`src/rtl/hazard_stall_unit.sv`:
```
// rtl/hazard_stall_unit.sv - ID-stage hazard detection with stall/flush selects and stall counter
module hazard_stall_unit #(
    parameter int LOAD_BR_STALL = 2,
    parameter int CNT_W         = 16
) (
    input  logic             Clk,
    input  logic             Reset,
    input  logic [4:0]       ID_Rs,
    input  logic [4:0]       ID_Rt,
    input  logic             ID_UsesRt,
    input  logic             ID_IsBranch,
    input  logic             ID_BranchTaken,
    input  logic             EX_MemRead,
    input  logic             EX_RegWrite,
    input  logic [4:0]       EX_WriteReg,
    input  logic             MEM_MemRead,
    input  logic [4:0]       MEM_WriteReg,
    output logic             PCWrite,
    output logic             IFIDWrite,
    output logic             CtrlBubbleSel,
    output logic             IFFlush,
    output logic [CNT_W-1:0] StallCount
);

    typedef enum logic {
        RUN   = 1'b0,
        STALL = 1'b1
    } state_t;

    localparam logic [2:0] BR_NEED = 3'(LOAD_BR_STALL);

    state_t     state;
    state_t     state_next;
    logic [2:0] cnt;
    logic [2:0] cnt_next;
    logic       ex_match;
    logic       mem_match;
    logic       lu;
    logic       balu;
    logic       bmem;
    logic [2:0] need;

    // A destination register conflicts with the ID instruction only if it is a real source; $0 never does
    assign ex_match  = (EX_WriteReg != 5'd0) &&
                       ((EX_WriteReg == ID_Rs) || (ID_UsesRt && (EX_WriteReg == ID_Rt)));
    assign mem_match = (MEM_WriteReg != 5'd0) &&
                       ((MEM_WriteReg == ID_Rs) || (ID_UsesRt && (MEM_WriteReg == ID_Rt)));

    assign lu   = EX_MemRead & ex_match;
    assign balu = ID_IsBranch & EX_RegWrite & ~EX_MemRead & ex_match;
    assign bmem = ID_IsBranch & MEM_MemRead & mem_match;

    // Required stall length is the largest demand among the active hazard terms
    always_comb begin
        need = 3'd0;
        if (balu || bmem) begin
            need = 3'd1;
        end
        if (lu) begin
            need = ID_IsBranch ? BR_NEED : 3'd1;
        end
    end

    // State and down-counter registers; reset drops any stall in progress
    always_ff @(posedge Clk or posedge Reset) begin
        if (Reset) begin
            state <= RUN;
            cnt   <= 3'd0;
        end else begin
            state <= state_next;
            cnt   <= cnt_next;
        end
    end

    // Next state and Mealy outputs; stall wins over a taken-branch flush
    always_comb begin
        state_next    = state;
        cnt_next      = cnt;
        PCWrite       = 1'b1;
        IFIDWrite     = 1'b1;
        CtrlBubbleSel = 1'b0;
        IFFlush       = 1'b0;
        if (!Reset) begin
            case (state)
                RUN: begin
                    if (need != 3'd0) begin
                        PCWrite       = 1'b0;
                        IFIDWrite     = 1'b0;
                        CtrlBubbleSel = 1'b1;
                        if (need > 3'd1) begin
                            state_next = STALL;
                            cnt_next   = need - 3'd1;
                        end
                    end else begin
                        IFFlush = ID_BranchTaken;
                    end
                end
                STALL: begin
                    PCWrite       = 1'b0;
                    IFIDWrite     = 1'b0;
                    CtrlBubbleSel = 1'b1;
                    cnt_next      = cnt - 3'd1;
                    if (cnt == 3'd1) begin
                        state_next = RUN;
                    end
                end
                default: begin
                    state_next = RUN;
                    cnt_next   = 3'd0;
                end
            endcase
        end
    end

    // Saturating count of cycles in which a bubble was inserted
    always_ff @(posedge Clk or posedge Reset) begin
        if (Reset) begin
            StallCount <= '0;
        end else if (CtrlBubbleSel && (StallCount != {CNT_W{1'b1}})) begin
            StallCount <= StallCount + CNT_W'(1);
        end
    end

endmodule

```
`config.mk`:
```
export PLATFORM = asap7
export DESIGN_NAME = hazard_stall_unit
export DESIGN_NICKNAME = d
export VERILOG_FILES = /design/src/rtl/hazard_stall_unit.sv
export SDC_FILE = /design/constraint.sdc
export NUM_CORES = 1
export LEC_CHECK = 0
export ABC_CLOCK_PERIOD_IN_PS = 400
export BUFFER_PORTS_ARGS = -buffer_cell BUFx2_ASAP7_75t_R
export CAP_MARGIN = 25
export CORE_ASPECT_RATIO = 1.2
export CORE_MARGIN = 1.2
export CORE_UTILIZATION = 48
export CORNER = TC
export CTS_CLUSTER_SIZE = 24
export DETAILED_ROUTE_END_ITERATION = 8
export GPL_ROUTABILITY_DRIVEN = 0
export HOLD_SLACK_MARGIN = 10.0
export MAX_ROUTING_LAYER = M5
export PLACE_DENSITY = 0.74
export SYNTH_ARGS = -nofsm -noshare
export SYNTH_HDL_FRONTEND = slang
export SYNTH_SLANG_ARGS = --single-unit
```
`constraint.sdc`:
```
# times in ps, capacitances in fF
create_clock -name Clk -period 400 [get_ports Clk]
set_input_delay 80 -clock Clk [delete_from_list [all_inputs] [get_ports Clk]]
set_output_delay 80 -clock Clk [all_outputs]
set_load 0.5 [all_outputs]
```
`asap7_excerpts/config.mk`:
```
# Excerpt of asap7/config.mk
# The design's config.mk overrides what is set with ?=.
export DONT_USE_CELLS          = *x1p*_ASAP7* *xp*_ASAP7*
export DONT_USE_CELLS          += SDF* ICG*
export PLACE_DENSITY ?= 0.60
export MIN_ROUTING_LAYER       ?= M2
export MIN_CLK_ROUTING_LAYER   ?= M4
export MAX_ROUTING_LAYER       ?= M7
```
`asap7_excerpts/tech.lef`:
```
# Excerpt of asap7/lef/asap7_tech_1x_201209.lef
LAYER M2
  TYPE ROUTING ;
  DIRECTION HORIZONTAL ;
  WIDTH 0.018 ;
  PITCH 0.045 0.036 ;
END M2
LAYER M3
  TYPE ROUTING ;
  DIRECTION VERTICAL ;
  PITCH 0.036 ;
  WIDTH 0.018 ;
END M3
LAYER M4
  TYPE ROUTING ;
  DIRECTION HORIZONTAL ;
  PITCH 0.048 ;
  WIDTH 0.024 ;
END M4
LAYER M5
  TYPE ROUTING ;
  DIRECTION VERTICAL ;
  PITCH 0.048 ;
  WIDTH 0.024 ;
END M5
LAYER M6
  TYPE ROUTING ;
  DIRECTION HORIZONTAL ;
  PITCH 0.064 ;
  WIDTH 0.032 ;
END M6
LAYER M7
  TYPE ROUTING ;
  DIRECTION VERTICAL ;
  PITCH 0.064 ;
  WIDTH 0.032 ;
  TYPE ROUTING ;
  DIRECTION VERTICAL ;
END M7
# Excerpt of asap7/lef/asap7sc7p5t_28_R_1x_220121a.lef
SITE asap7sc7p5t
  CLASS CORE ;
  SIZE 0.054 BY 0.270 ;
END asap7sc7p5t
```
`asap7_excerpts/setRC.tcl`:
```
# Excerpt of asap7/setRC.tcl
# kohm/um and fF/um, for estimates until the routed wires are extracted.
set_layer_rc -layer M2 -resistance 4.62311E-02 -capacitance 1.84542E-01
set_layer_rc -layer M3 -resistance 3.63251E-02 -capacitance 1.53955E-01
set_layer_rc -layer M4 -resistance 2.03083E-02 -capacitance 1.89434E-01
set_layer_rc -layer M5 -resistance 1.93005E-02 -capacitance 1.71593E-01
set_layer_rc -layer M6 -resistance 1.18619E-02 -capacitance 1.76146E-01
set_layer_rc -layer M7 -resistance 1.25311E-02 -capacitance 1.47030E-01
set_wire_rc -signal -resistance 3.23151E-02 -capacitance 1.73323E-01
set_wire_rc -clock -resistance 5.13971E-02 -capacitance 1.44549E-01
```
`asap7_excerpts/cells.lib`:
```
/* Parts of the Liberty data used for synthesis and timing (excerpt, values as in the source).
   Cells: for some kinds of gate, the type with the most total area after synthesis of the first
   run. It also covers part of the worst setup path after synthesis of the first run. Delay tables
   are given for some arcs of that path. Where several tables fit an arc's edges, the slowest sets
   its delay; tables that set no delay on this path are left out. Units and nominal conditions, the
   same in each file, are given once. Everything else is left out. */
/* asap7/lib/NLDM/asap7sc7p5t_INVBUF_RVT_TT_nldm_220122.lib.gz */
library (asap7sc7p5t_INVBUF_RVT_TT_nldm_211120) {
  delay_model : table_lookup;
  capacitive_load_unit (1,ff);
  leakage_power_unit : "1pW";
  time_unit : "1ps";
  voltage_unit : "1V";
  input_threshold_pct_fall : 50;
  input_threshold_pct_rise : 50;
  nom_temperature : 25;
  nom_voltage : 0.7;
  output_threshold_pct_fall : 50;
  output_threshold_pct_rise : 50;
  slew_lower_threshold_pct_fall : 10;
  slew_lower_threshold_pct_rise : 10;
  slew_upper_threshold_pct_fall : 90;
  slew_upper_threshold_pct_rise : 90;
  operating_conditions (PVT_0P7V_25C) {
    process : 1;
    temperature : 25;
    voltage : 0.7;
  }
  lu_table_template (delay_template_7x7_x1) {
    variable_1 : input_net_transition;
    variable_2 : total_output_net_capacitance;
  }
  cell (BUFx2_ASAP7_75t_R) {
    area : 0.0729;
    pin (Y) {
      direction : output;
      function : "A";
      timing () {
        related_pin : "A";
        timing_sense : positive_unate;
        timing_type : combinational;
        cell_rise (delay_template_7x7_x1) {
          index_1 ("5, 10, 20, 40, 80, 160, 320");
          index_2 ("1.44, 2.88, 5.76, 11.52, 23.04, 46.08, 92.16");
          values ( \
            "17.1391, 20.4947, 26.5415, 38.1179, 60.9729, 106.576, 197.685", \
            "18.9382, 22.2233, 28.3809, 39.8884, 62.7182, 108.327, 199.436", \
            "22.2077, 25.515, 31.5351, 43.0399, 65.9169, 111.526, 202.637", \
            "27.6291, 31.04, 37.1229, 48.6769, 71.4952, 117.088, 208.215", \
            "34.9755, 38.488, 44.615, 56.2311, 79.1033, 124.755, 215.846", \
            "44.65, 48.4698, 54.6971, 66.3408, 89.2373, 135.164, 226.117", \
            "56.8816, 61.3067, 67.9985, 79.7046, 102.412, 148.057, 239.265" \
          );
        }
      }
    }
    pin (A) {
      direction : input;
      capacitance : 0.534279;
    }
  }
  cell (INVx1_ASAP7_75t_R) {
    area : 0.04374;
    leakage_power () {
      value : 51.1588;
    }
    pin (Y) {
      direction : output;
      function : "!A";
    }
    pin (A) {
      direction : input;
      capacitance : 0.619928;
    }
  }
}
/* asap7/lib/NLDM/asap7sc7p5t_SEQ_RVT_TT_nldm_220123.lib */
library (asap7sc7p5t_SEQ_RVT_TT_nldm_220123) {
  cell (DFFASRHQNx1_ASAP7_75t_R) {
    area : 0.37908;
    leakage_power () {
      value : 288.555;
    }
    pin (QN) {
      direction : output;
      function : "IQN";
    }
    pin (CLK) {
      direction : input;
      capacitance : 0.462899;
    }
    pin (D) {
      direction : input;
      capacitance : 0.561679;
    }
    pin (RESETN) {
      direction : input;
      capacitance : 0.73979;
    }
    pin (SETN) {
      direction : input;
      capacitance : 1.07945;
    }
    ff (IQN,IQNN) {
      clear : "!SETN";
      clocked_on : "CLK";
      next_state : "!D";
      preset : "!RESETN";
    }
  }
}
/* asap7/lib/NLDM/asap7sc7p5t_SIMPLE_RVT_TT_nldm_211120.lib.gz */
library (asap7sc7p5t_SIMPLE_RVT_TT_nldm_211120) {
  lu_table_template (delay_template_7x7_x1) {
    variable_1 : input_net_transition;
    variable_2 : total_output_net_capacitance;
  }
  cell (AND4x1_ASAP7_75t_R) {
    area : 0.10206;
    pin (Y) {
      direction : output;
      function : "(A * B * C * D)";
      timing () {
        related_pin : "D";
        timing_sense : positive_unate;
        timing_type : combinational;
        cell_fall (delay_template_7x7_x1) {
          index_1 ("5, 10, 20, 40, 80, 160, 320");
          index_2 ("0.72, 1.44, 2.88, 5.76, 11.52, 23.04, 46.08");
          values ( \
            "15.9667, 18.724, 23.6997, 33.2189, 51.9858, 89.3761, 164.014", \
            "17.7459, 20.509, 25.4792, 35.0057, 53.7801, 91.169, 165.809", \
            "21.4189, 24.1359, 29.1128, 38.6305, 57.4073, 94.7998, 169.442", \
            "27.3522, 30.1761, 35.2053, 44.7367, 63.535, 100.932, 175.578", \
            "35.3536, 38.3396, 43.4464, 53.0912, 71.9501, 109.356, 183.979", \
            "46.1937, 49.467, 54.837, 64.4967, 83.3418, 120.844, 195.547", \
            "60.5173, 64.2591, 70.095, 79.9911, 98.8349, 136.101, 210.823" \
          );
        }
      }
    }
    pin (A) {
      direction : input;
      capacitance : 0.59462;
    }
    pin (B) {
      direction : input;
      capacitance : 0.552521;
    }
    pin (C) {
      direction : input;
      capacitance : 0.549304;
    }
    pin (D) {
      direction : input;
      capacitance : 0.567779;
    }
  }
  cell (XNOR2x2_ASAP7_75t_R) {
    area : 0.16038;
    leakage_power () {
      value : 236.537;
    }
    pin (Y) {
      direction : output;
      function : "(A * B) + (!A * !B)";
      timing () {
        related_pin : "B";
        timing_sense : negative_unate;
        timing_type : combinational;
        when : "!A";
        cell_fall (delay_template_7x7_x1) {
          index_1 ("5, 10, 20, 40, 80, 160, 320");
          index_2 ("1.44, 2.88, 5.76, 11.52, 23.04, 46.08, 92.16");
          values ( \
            "34.1295, 37.7838, 43.7251, 54.0229, 73.1925, 110.789, 185.707", \
            "35.6131, 39.2336, 45.1802, 55.4651, 74.6497, 112.252, 187.178", \
            "38.2382, 41.883, 47.8217, 58.1077, 77.2829, 114.908, 189.825", \
            "42.1618, 45.8018, 51.7357, 62.0223, 81.1895, 118.785, 193.701", \
            "47.7911, 51.4048, 57.3205, 67.564, 86.7248, 124.338, 199.27", \
            "55.7011, 59.3283, 65.2642, 75.5284, 94.6766, 132.29, 207.137", \
            "66.5066, 70.1011, 76.0546, 86.3914, 105.582, 143.169, 218.006" \
          );
        }
      }
    }
    pin (A) {
      direction : input;
      capacitance : 0.972655;
    }
    pin (B) {
      direction : input;
      capacitance : 0.940348;
    }
  }
}
```
Use of the excerpt's cells after synthesis of the first run
instances and area
  cell type         number  area of all instances (µm²)
  DFFASRHQNx1       20      7.582
  XNOR2x2           22      3.528
  INVx1             26      1.137
  AND4x1            6       0.612
  BUFx2             1       0.073
  other types (27)  73      8.209
  total             148     21.141

Cell delays on the worst setup path before layout of the first run
Ideal clock, no wire load.

start of the path
  path kind = input to output
  input arrival = 80.0 ps

arcs
  cell type  pins     transitions   input slew (ps)  load (fF)  arc delay (ps)  arrival at the output (ps)
  XNOR2x2    B -> Y   rise -> fall  0.0              0.55       30.4            110.4
  AND4x1     D -> Y   fall -> fall  9.1              0.53       16.7            127.0
  AO33x2     B1 -> Y  fall -> fall  7.4              1.07       37.4            164.5
  AO221x1    B1 -> Y  fall -> fall  14.2             0.63       28.8            193.3
  BUFx3      A -> Y   fall -> fall  11.7             5.10       24.1            217.4
  BUFx3      A -> Y   fall -> fall  16.1             6.79       27.7            245.1
  NAND2x1    B -> Y   fall -> rise  19.8             2.21       19.8            264.9
  BUFx2      A -> Y   rise -> rise  52.4             0.50       27.7            292.6

at the end point
  arrival = 292.6 ps
  required time = 320.0 ps
  setup slack = 27.4 ps

==> summary.md, run 1 <==
| Metric | Value |
|---|---|
| Status | `completed` |
| Post-CTS setup buffers | `0` |
| # rows | `26` |
| Die X | `roughly 8.5 µm` |
| WL per Instance | `1.55 µm` |
| Clk Tree Root Cell | `BUFx2` |
| Area leader, netlist | `DFFASRHQNx1` |
| Worst setup EP type | `output pin` |
| Final Hold Viols | `0` |
| Cell chain of the critical path | `BUFx2 > XNOR2x2 > AND4x1 > AO33x2 > AO221x1 > OR3x1 > INVx1 > BUFx2` |
| Diodes inserted | `0` |
| Overall Global Routing Usage | `0.0880` |
| Layout Nets | `247` |
| Slew headroom | `0.718` |
| CTS sink cnt | `20` |
| Cts bufs inserted | `3` |
| Worst hold start | `cnt[2]$_DFFE_PP0P_` |
| Initial Utilization | `0.502` |
| Remaining Overflow, GRT | `0` |
| Hold_buf cts | `0` |
| Vias | `1547` |
| CP Max Fanout | `4` |
| Number of global-route vias before repair | `around 1600` |
| DP HPWL | `approximately 370 µm` |
| Area share of the largest cell type after synthesis | `0.359` |
| Hold Crit Class | `flip-flop to flip-flop` |
| ANT nets after route | `0` |
| Largest net degree at the start of global routing | `17` |
| Reg clk slew, reported paths | `about 33 ps` |
| Post-synth ARST share | `1.00` |
| Top flip-flop cell by instance count after synthesis | `DFFASRHQNx1` |
| Tmin final | `roughly 370 ps` |
| Final Slew Violations | `0` |
| Seq cells post-synth | `20` |
| Register area | `between 7 and 8 µm²` |
| 1st-iter DRT viols | `37` |
| Hold EP | `cnt[2]$_DFFE_PP0P_` |
| DRC | `0` |
| Crit Path Class | `primary input to output pin` |
| Sequential area share after synthesis | `0.359` |
| Post-route cell area | `between 20 and 30 µm²` |
| Maxcap violations | `0` |
| Post-synthesis cell count | `~150` |
| Worst hold path cell count | `1` |
| Die Ht | `between 9 and 10 µm` |
| Pwr Total | `roughly 0.27 mW` |
| R2R cell count | `6` |
| Fillers | `220` |
| Critical R2R Capture | `StallCount[11]$_DFFE_PP0P_` |
| P per Cell Area | `~9900 nW/µm²` |
| R2R Path Start | `StallCount[1]$_DFFE_PP0P_` |
| Pleak | `19.4 nW` |
| Final setup fails | `0` |
| Post_cts resized | `0` |
| Worst slew pin tran | `between 90 and 100 ps` |
| Syn avg cell area | `between 0.1 and 0.15 µm²` |
| Die area | `roughly 82 µm²` |
| CP arrival | `290 ps` |
| Core Area | `roughly 42 µm²` |
| Initial DRT Pass Iterations | `2` |
| Setup slack, reg-to-reg | `around 50 ps` |
| Synth area leaders | `DFFASRHQNx1 (36%), XNOR2x2 (17%), XNOR2x1 (8.3%)` |
| Setup TNS | `0 ps` |
| F_max | `about 2700 MHz` |
| Skew-Pair Late Insertion Delay | `around 45 ps` |
| First-pass GRT wire length | `around 700 µm` |
| Vias per cell | `approximately 5.8` |
| Multi-input logic area | `between 10 and 15 µm²` |
| Critical Path Start Type | `primary input` |
| Area grow syn2layout | `28.1%` |
| Final wirelength | `approximately 420 µm` |
| IO Port Bufs | `between 40 and 50` |
| Placed inst area | `26.9 µm²` |
| Pre-CTS setup slack | `~30 ps` |
| Final cycle utilization of the critical path | `0.926` |
| Max incr delay on CP | `between 30 and 40 ps` |
| Setup ws final | `29.8 ps` |
| Critical Path RT | `320 ps` |
| CTS H-Tree Depth | `1` |
| Synthesis Warnings | `1` |
| CP max-delay cell | `AO221x1` |
| Post-Route Skew | `around 4 ps` |
| Share of cells above drive strength 1 | `0.461` |
| CTS tree | `built` |
| RSZ-0062 raised after global routing | `false` |
| Most frequent CP cell | `BUFx2` |
| Boundary Pins | `between 40 and 50` |
| Peak VDD IR | `roughly 2.1 mV` |
| Post-Syn Area | `21.1 µm²` |
| Clk buf depth | `2` |
| Netlist cell types | `32` |
==> logic make-up after synthesis <==
group / Yosys count / share of synthesized area
flip-flops: 20 / 0.359
buffers and inverters: 30 / 0.0724
AO/OA/AOI/OAI: 18 / 0.0952
other: 1 / 0.00207
XOR/XNOR: 32 / 0.250
AND/OR/NAND/NOR: 47 / 0.222
==> state kept, by name, indices dropped and copies added (netlist names) <==
name,flops
StallCount,16
state,1
cnt,3
==> layout make-up <==
cell class                 instances  share of cell area
clock buffer                       3             0.00807
tie                               20              0.0323
tap                               52              0.0560
multi-input combinational         97               0.442
sequential                        20               0.280
inverter                          26              0.0420
timing repair buffer              51               0.139
==> cell usage after synthesis, types with 3 or more instances <==
cell type	instances
AND2x2	3
AND3x1	5
AND3x2	6
AND4x1	6
AND4x2	3
AO21x1	6
DFFASRHQNx1	20
INVx1	26
NAND2x1	3
NOR2x1	5
OA21x2	3
OR4x1	3
OR4x2	3
OR5x1	3
XNOR2x1	10
XNOR2x2	22
==> stage by stage <==
step,std cells,hold slack [ps],utilization
after floorplan,167,54.8,-
after global placement,266,56.1,0.639
after detailed placement,266,57.3,0.639
after CTS,269,55.5,0.644
after global routing,269,57.1,0.644
final,269,55.1,0.644
==> cell usage in the layout (no fill, tap or decap) <==
cell type / netlist / routed
OAI21x1: 2 / 2
INVx1: 26 / 26
AND3x1: 5 / 5
OAI22x1: 1 / 1
BUFx3: 2 / 4
AOI21x1: 2 / 2
DFFASRHQNx1: 20 / 20
AND2x4: 1 / 1
XNOR2x1: 10 / 10
AO22x1: 1 / 1
AND4x1: 6 / 6
OR4x2: 3 / 3
BUFx2: 1 / 50
AO221x1: 1 / 1
AO33x2: 1 / 1
OA22x2: 1 / 1
AND5x1: 1 / 1
OR4x1: 3 / 3
NAND2x1: 3 / 3
OR3x1: 2 / 2
AND4x2: 3 / 3
TIEHIx1: 1 / 20
XNOR2x2: 22 / 22
OR2x2: 2 / 2
OR3x2: 1 / 1
OA21x2: 3 / 3
AND2x2: 3 / 3
OR5x1: 3 / 3
AND3x2: 6 / 6
NOR2x1: 5 / 5
AO21x1: 6 / 6
==> how the worst max path moves through the flow <==
stage,startpoint,endpoint,slack [ps],cells past startpoint
after global placement,EX_WriteReg[2],IFFlush,32,8
after floorplan,ID_Rt[3],PCWrite,27,8
after detailed placement,EX_WriteReg[1],IFFlush,30,8
after global routing,EX_WriteReg[0],IFFlush,24,8
final,EX_WriteReg[1],IFFlush,30,8
after CTS,EX_WriteReg[1],IFFlush,30,8
==> metal layers <==
layer	wire, µm	GRT usage	vias up	share of wire
M3	213	0.145	110	0.51
M4	39	0.0219	16	0.094
M7	0	-	-	0
M5	20	0.0308	0	0.048
M6	0	-	0	0
M2	143	0.131	827	0.34
M1	-	-	594	-
==> critical path, delay by kind of cell <==
family | cells | cell delay, ps
AOI/OAI and AO/OA | 2 | 78
xor gates and xnor gates | 1 | 36
buffers and inverters | 3 | 45
and+or+nand+nor | 2 | 50
==> where the power goes <==
part	total [mW]	internal (mW)	switching (mW)
clock	0.0246	0.00787	0.0167
combinational	0.122	0.0696	0.0524
sequential	0.121	0.0903	0.0310
(Power assumes the default switching activity.)
==> run 2: changes to the inputs <==
Settings changed: PLACE_DENSITY 0.74 to default, PLACE_DENSITY_LB_ADDON from default to 0.12.
==> summary.md, run 2 (synthesis gave the netlist of run 1 again) <==
| Metric | Value |
|---|---|
| Skew-Pair Late Insertion Delay | `~47 ps` |
| Core Area | `between 40 and 50 µm²` |
| Pleak | `19.4 nW` |
| Remaining Overflow, GRT | `0` |
| Hold_buf cts | `0` |
| Largest net degree at the start of global routing | `17` |
| Top delay family on crit path | `compound AO/OA/AOI/OAI gates` |
| Final cycle utilization of the critical path | `0.911` |
| WL per Instance | `between 1.5 and 2 µm` |
| Post-Layout Cell Count | `270` |
| Layout Nets | `247` |
| Status | `completed` |
| Post_cts resized | `0` |
| M3 wire len | `approximately 230 µm` |
| Area grow syn2layout | `28.5%` |
| Most frequent CP cell | `BUFx2` |
| Worst hold start | `cnt[2]$_DFFE_PP0P_` |
| Die Ht | `about 9.7 µm` |
| Top reg by flops | `StallCount` |
| Vias per cell | `5.59` |
| RSZ-0062 raised after global routing | `false` |
| Vias | `about 1500` |
| Critical path buffers and inverters | `3` |
| First-pass GRT wire length | `between 600 and 700 µm` |
| CTS tree | `built` |
| Overall Global Routing Usage | `0.0889` |
| R2R Path Start | `StallCount[1]$_DFFE_PP0P_` |
| Maxcap violations | `0` |
| Boundary Pins | `48` |
| DRC | `0` |
| Diodes inserted | `0` |
| Post-Route Skew | `about 4.1 ps` |
| DP HPWL | `369 µm` |
| Post-layout util | `0.646` |
| ANT nets after route | `0` |
| Pre-CTS setup slack | `34.9 ps` |
| Cell chain of the critical path | `BUFx2 > XNOR2x2 > AND4x1 > AO33x2 > AO221x1 > OR3x1 > INVx1 > BUFx2` |
| Number of flip-flops in the largest register | `16` |
| Number of global-route vias before repair | `1607` |
| CP arrival | `approximately 280 ps` |
| Final Slew Violations | `0` |
| Tmin final | `around 360 ps` |
| Max incr delay on CP | `38 ps` |
| CP Max Fanout | `3` |
| F_max | `between 2000 and 3000 MHz` |
| Setup slack, reg-to-reg | `50 ps` |
| Worst hold path cell count | `1` |
| Final Hold Viols | `0` |
| CP max-delay cell | `AO33x2` |
| # rows | `26` |
| Share of cells above drive strength 1 | `0.463` |
| R2R cell count | `6` |
| Cts bufs inserted | `3` |
| Clk buf depth | `2` |
| Die area | `81.8 µm²` |
| Die X | `8.46 µm` |
| Worst slew pin tran | `roughly 60 ps` |
| Commonest non-fill, non-tap cell in the layout | `BUFx2` |
| P per Cell Area | `approximately 9900 nW/µm²` |
| Reg clk slew, reported paths | `roughly 37 ps` |
| M4 routed WL | `37 µm` |
| CTS sink cnt | `20` |
| Hold Crit Class | `flip-flop to flip-flop` |
| 1st-iter DRT viols | `12` |
| IO Port Bufs | `47` |
| Initial DRT Pass Iterations | `3` |
| Peak VDD IR | `between 1.5 and 2 mV` |
| Hold EP | `cnt[2]$_DFFE_PP0P_` |
| Critical R2R Capture | `StallCount[11]$_DFFE_PP0P_` |
| Critical Path Start | `EX_WriteReg[1]` |
| Initial Utilization | `0.502` |
| Final wirelength | `~420 µm` |
| Clk Tree Root Cell | `BUFx2` |
| Critical Path Start Type | `primary input` |
| Largest registers | `StallCount x16, cnt x3, state x1` |
| Critical Path RT | `between 300 and 400 ps` |
| Commonest cells after routing, fill and taps aside | `BUFx2 (50), INVx1 (26), XNOR2x2 (22)` |
| Final setup fails | `0` |
| Setup ws final | `~36 ps` |
| CTS H-Tree Depth | `1` |
| Crit Path Class | `primary input to output pin` |
| Cell count after placement | `approximately 270` |
| Setup TNS | `0 ps` |
| Post-CTS setup buffers | `0` |
| WHS | `54.1 ps` |
| M2 Routed Length | `143 µm` |
| Worst setup EP type | `output pin` |
| Slew headroom | `0.813` |
## run 2: per-layer routing
metal	up-vias	track usage	share of wire
M3	82	0.158	0.54
M7	-	-	0
M4	15	0.0250	0.088
M6	0	-	0
M5	0	0.0162	0.031
M2	814	0.128	0.34
M1	598	-	-
## run 2: report_power, final
part | internal, mW | switching [mW]
Combinational | 0.0687 | 0.0515
Sequential | 0.0902 | 0.0309
Clock | 0.00885 | 0.0190
## run 2: worst max path at each step
stage                     endpoint  depth (start not counted)
after detailed placement   IFFlush                          8
after floorplan            PCWrite                          8
final                      IFFlush                          8
after global routing       IFFlush                          8
after CTS                  IFFlush                          8
after global placement     IFFlush                          8
## run 2: cell type report
cell class              count  area (µm²)
inverters                  26        1.14
clock buffers               3       0.219
clock inverters             1      0.0729
flip-flops and latches     20        7.58
well taps                  52        1.52
tie cells                  20       0.875
multi-input cells          97        12.0
fillers                   230        14.9
repair buffers             51        3.78
## run 2: metrics by stage
stage	cell area, µm²	power (mW)
3_5_place_dp	26.9	0.245
6_report	27.2	0.269
2_1_floorplan	22.0	0.205
3_3_place_gp	26.9	0.242
4_1_cts	27.2	0.271
5_1_grt	27.2	0.282
## run 2: worst reg2reg max path, delay by kind of cell (launching register included)
family,cells,stage delay (ps)
AND/OR/NAND/NOR,4,178
flip-flops,1,85
AO/OA/AOI/OAI,1,43
XOR/XNOR,1,29
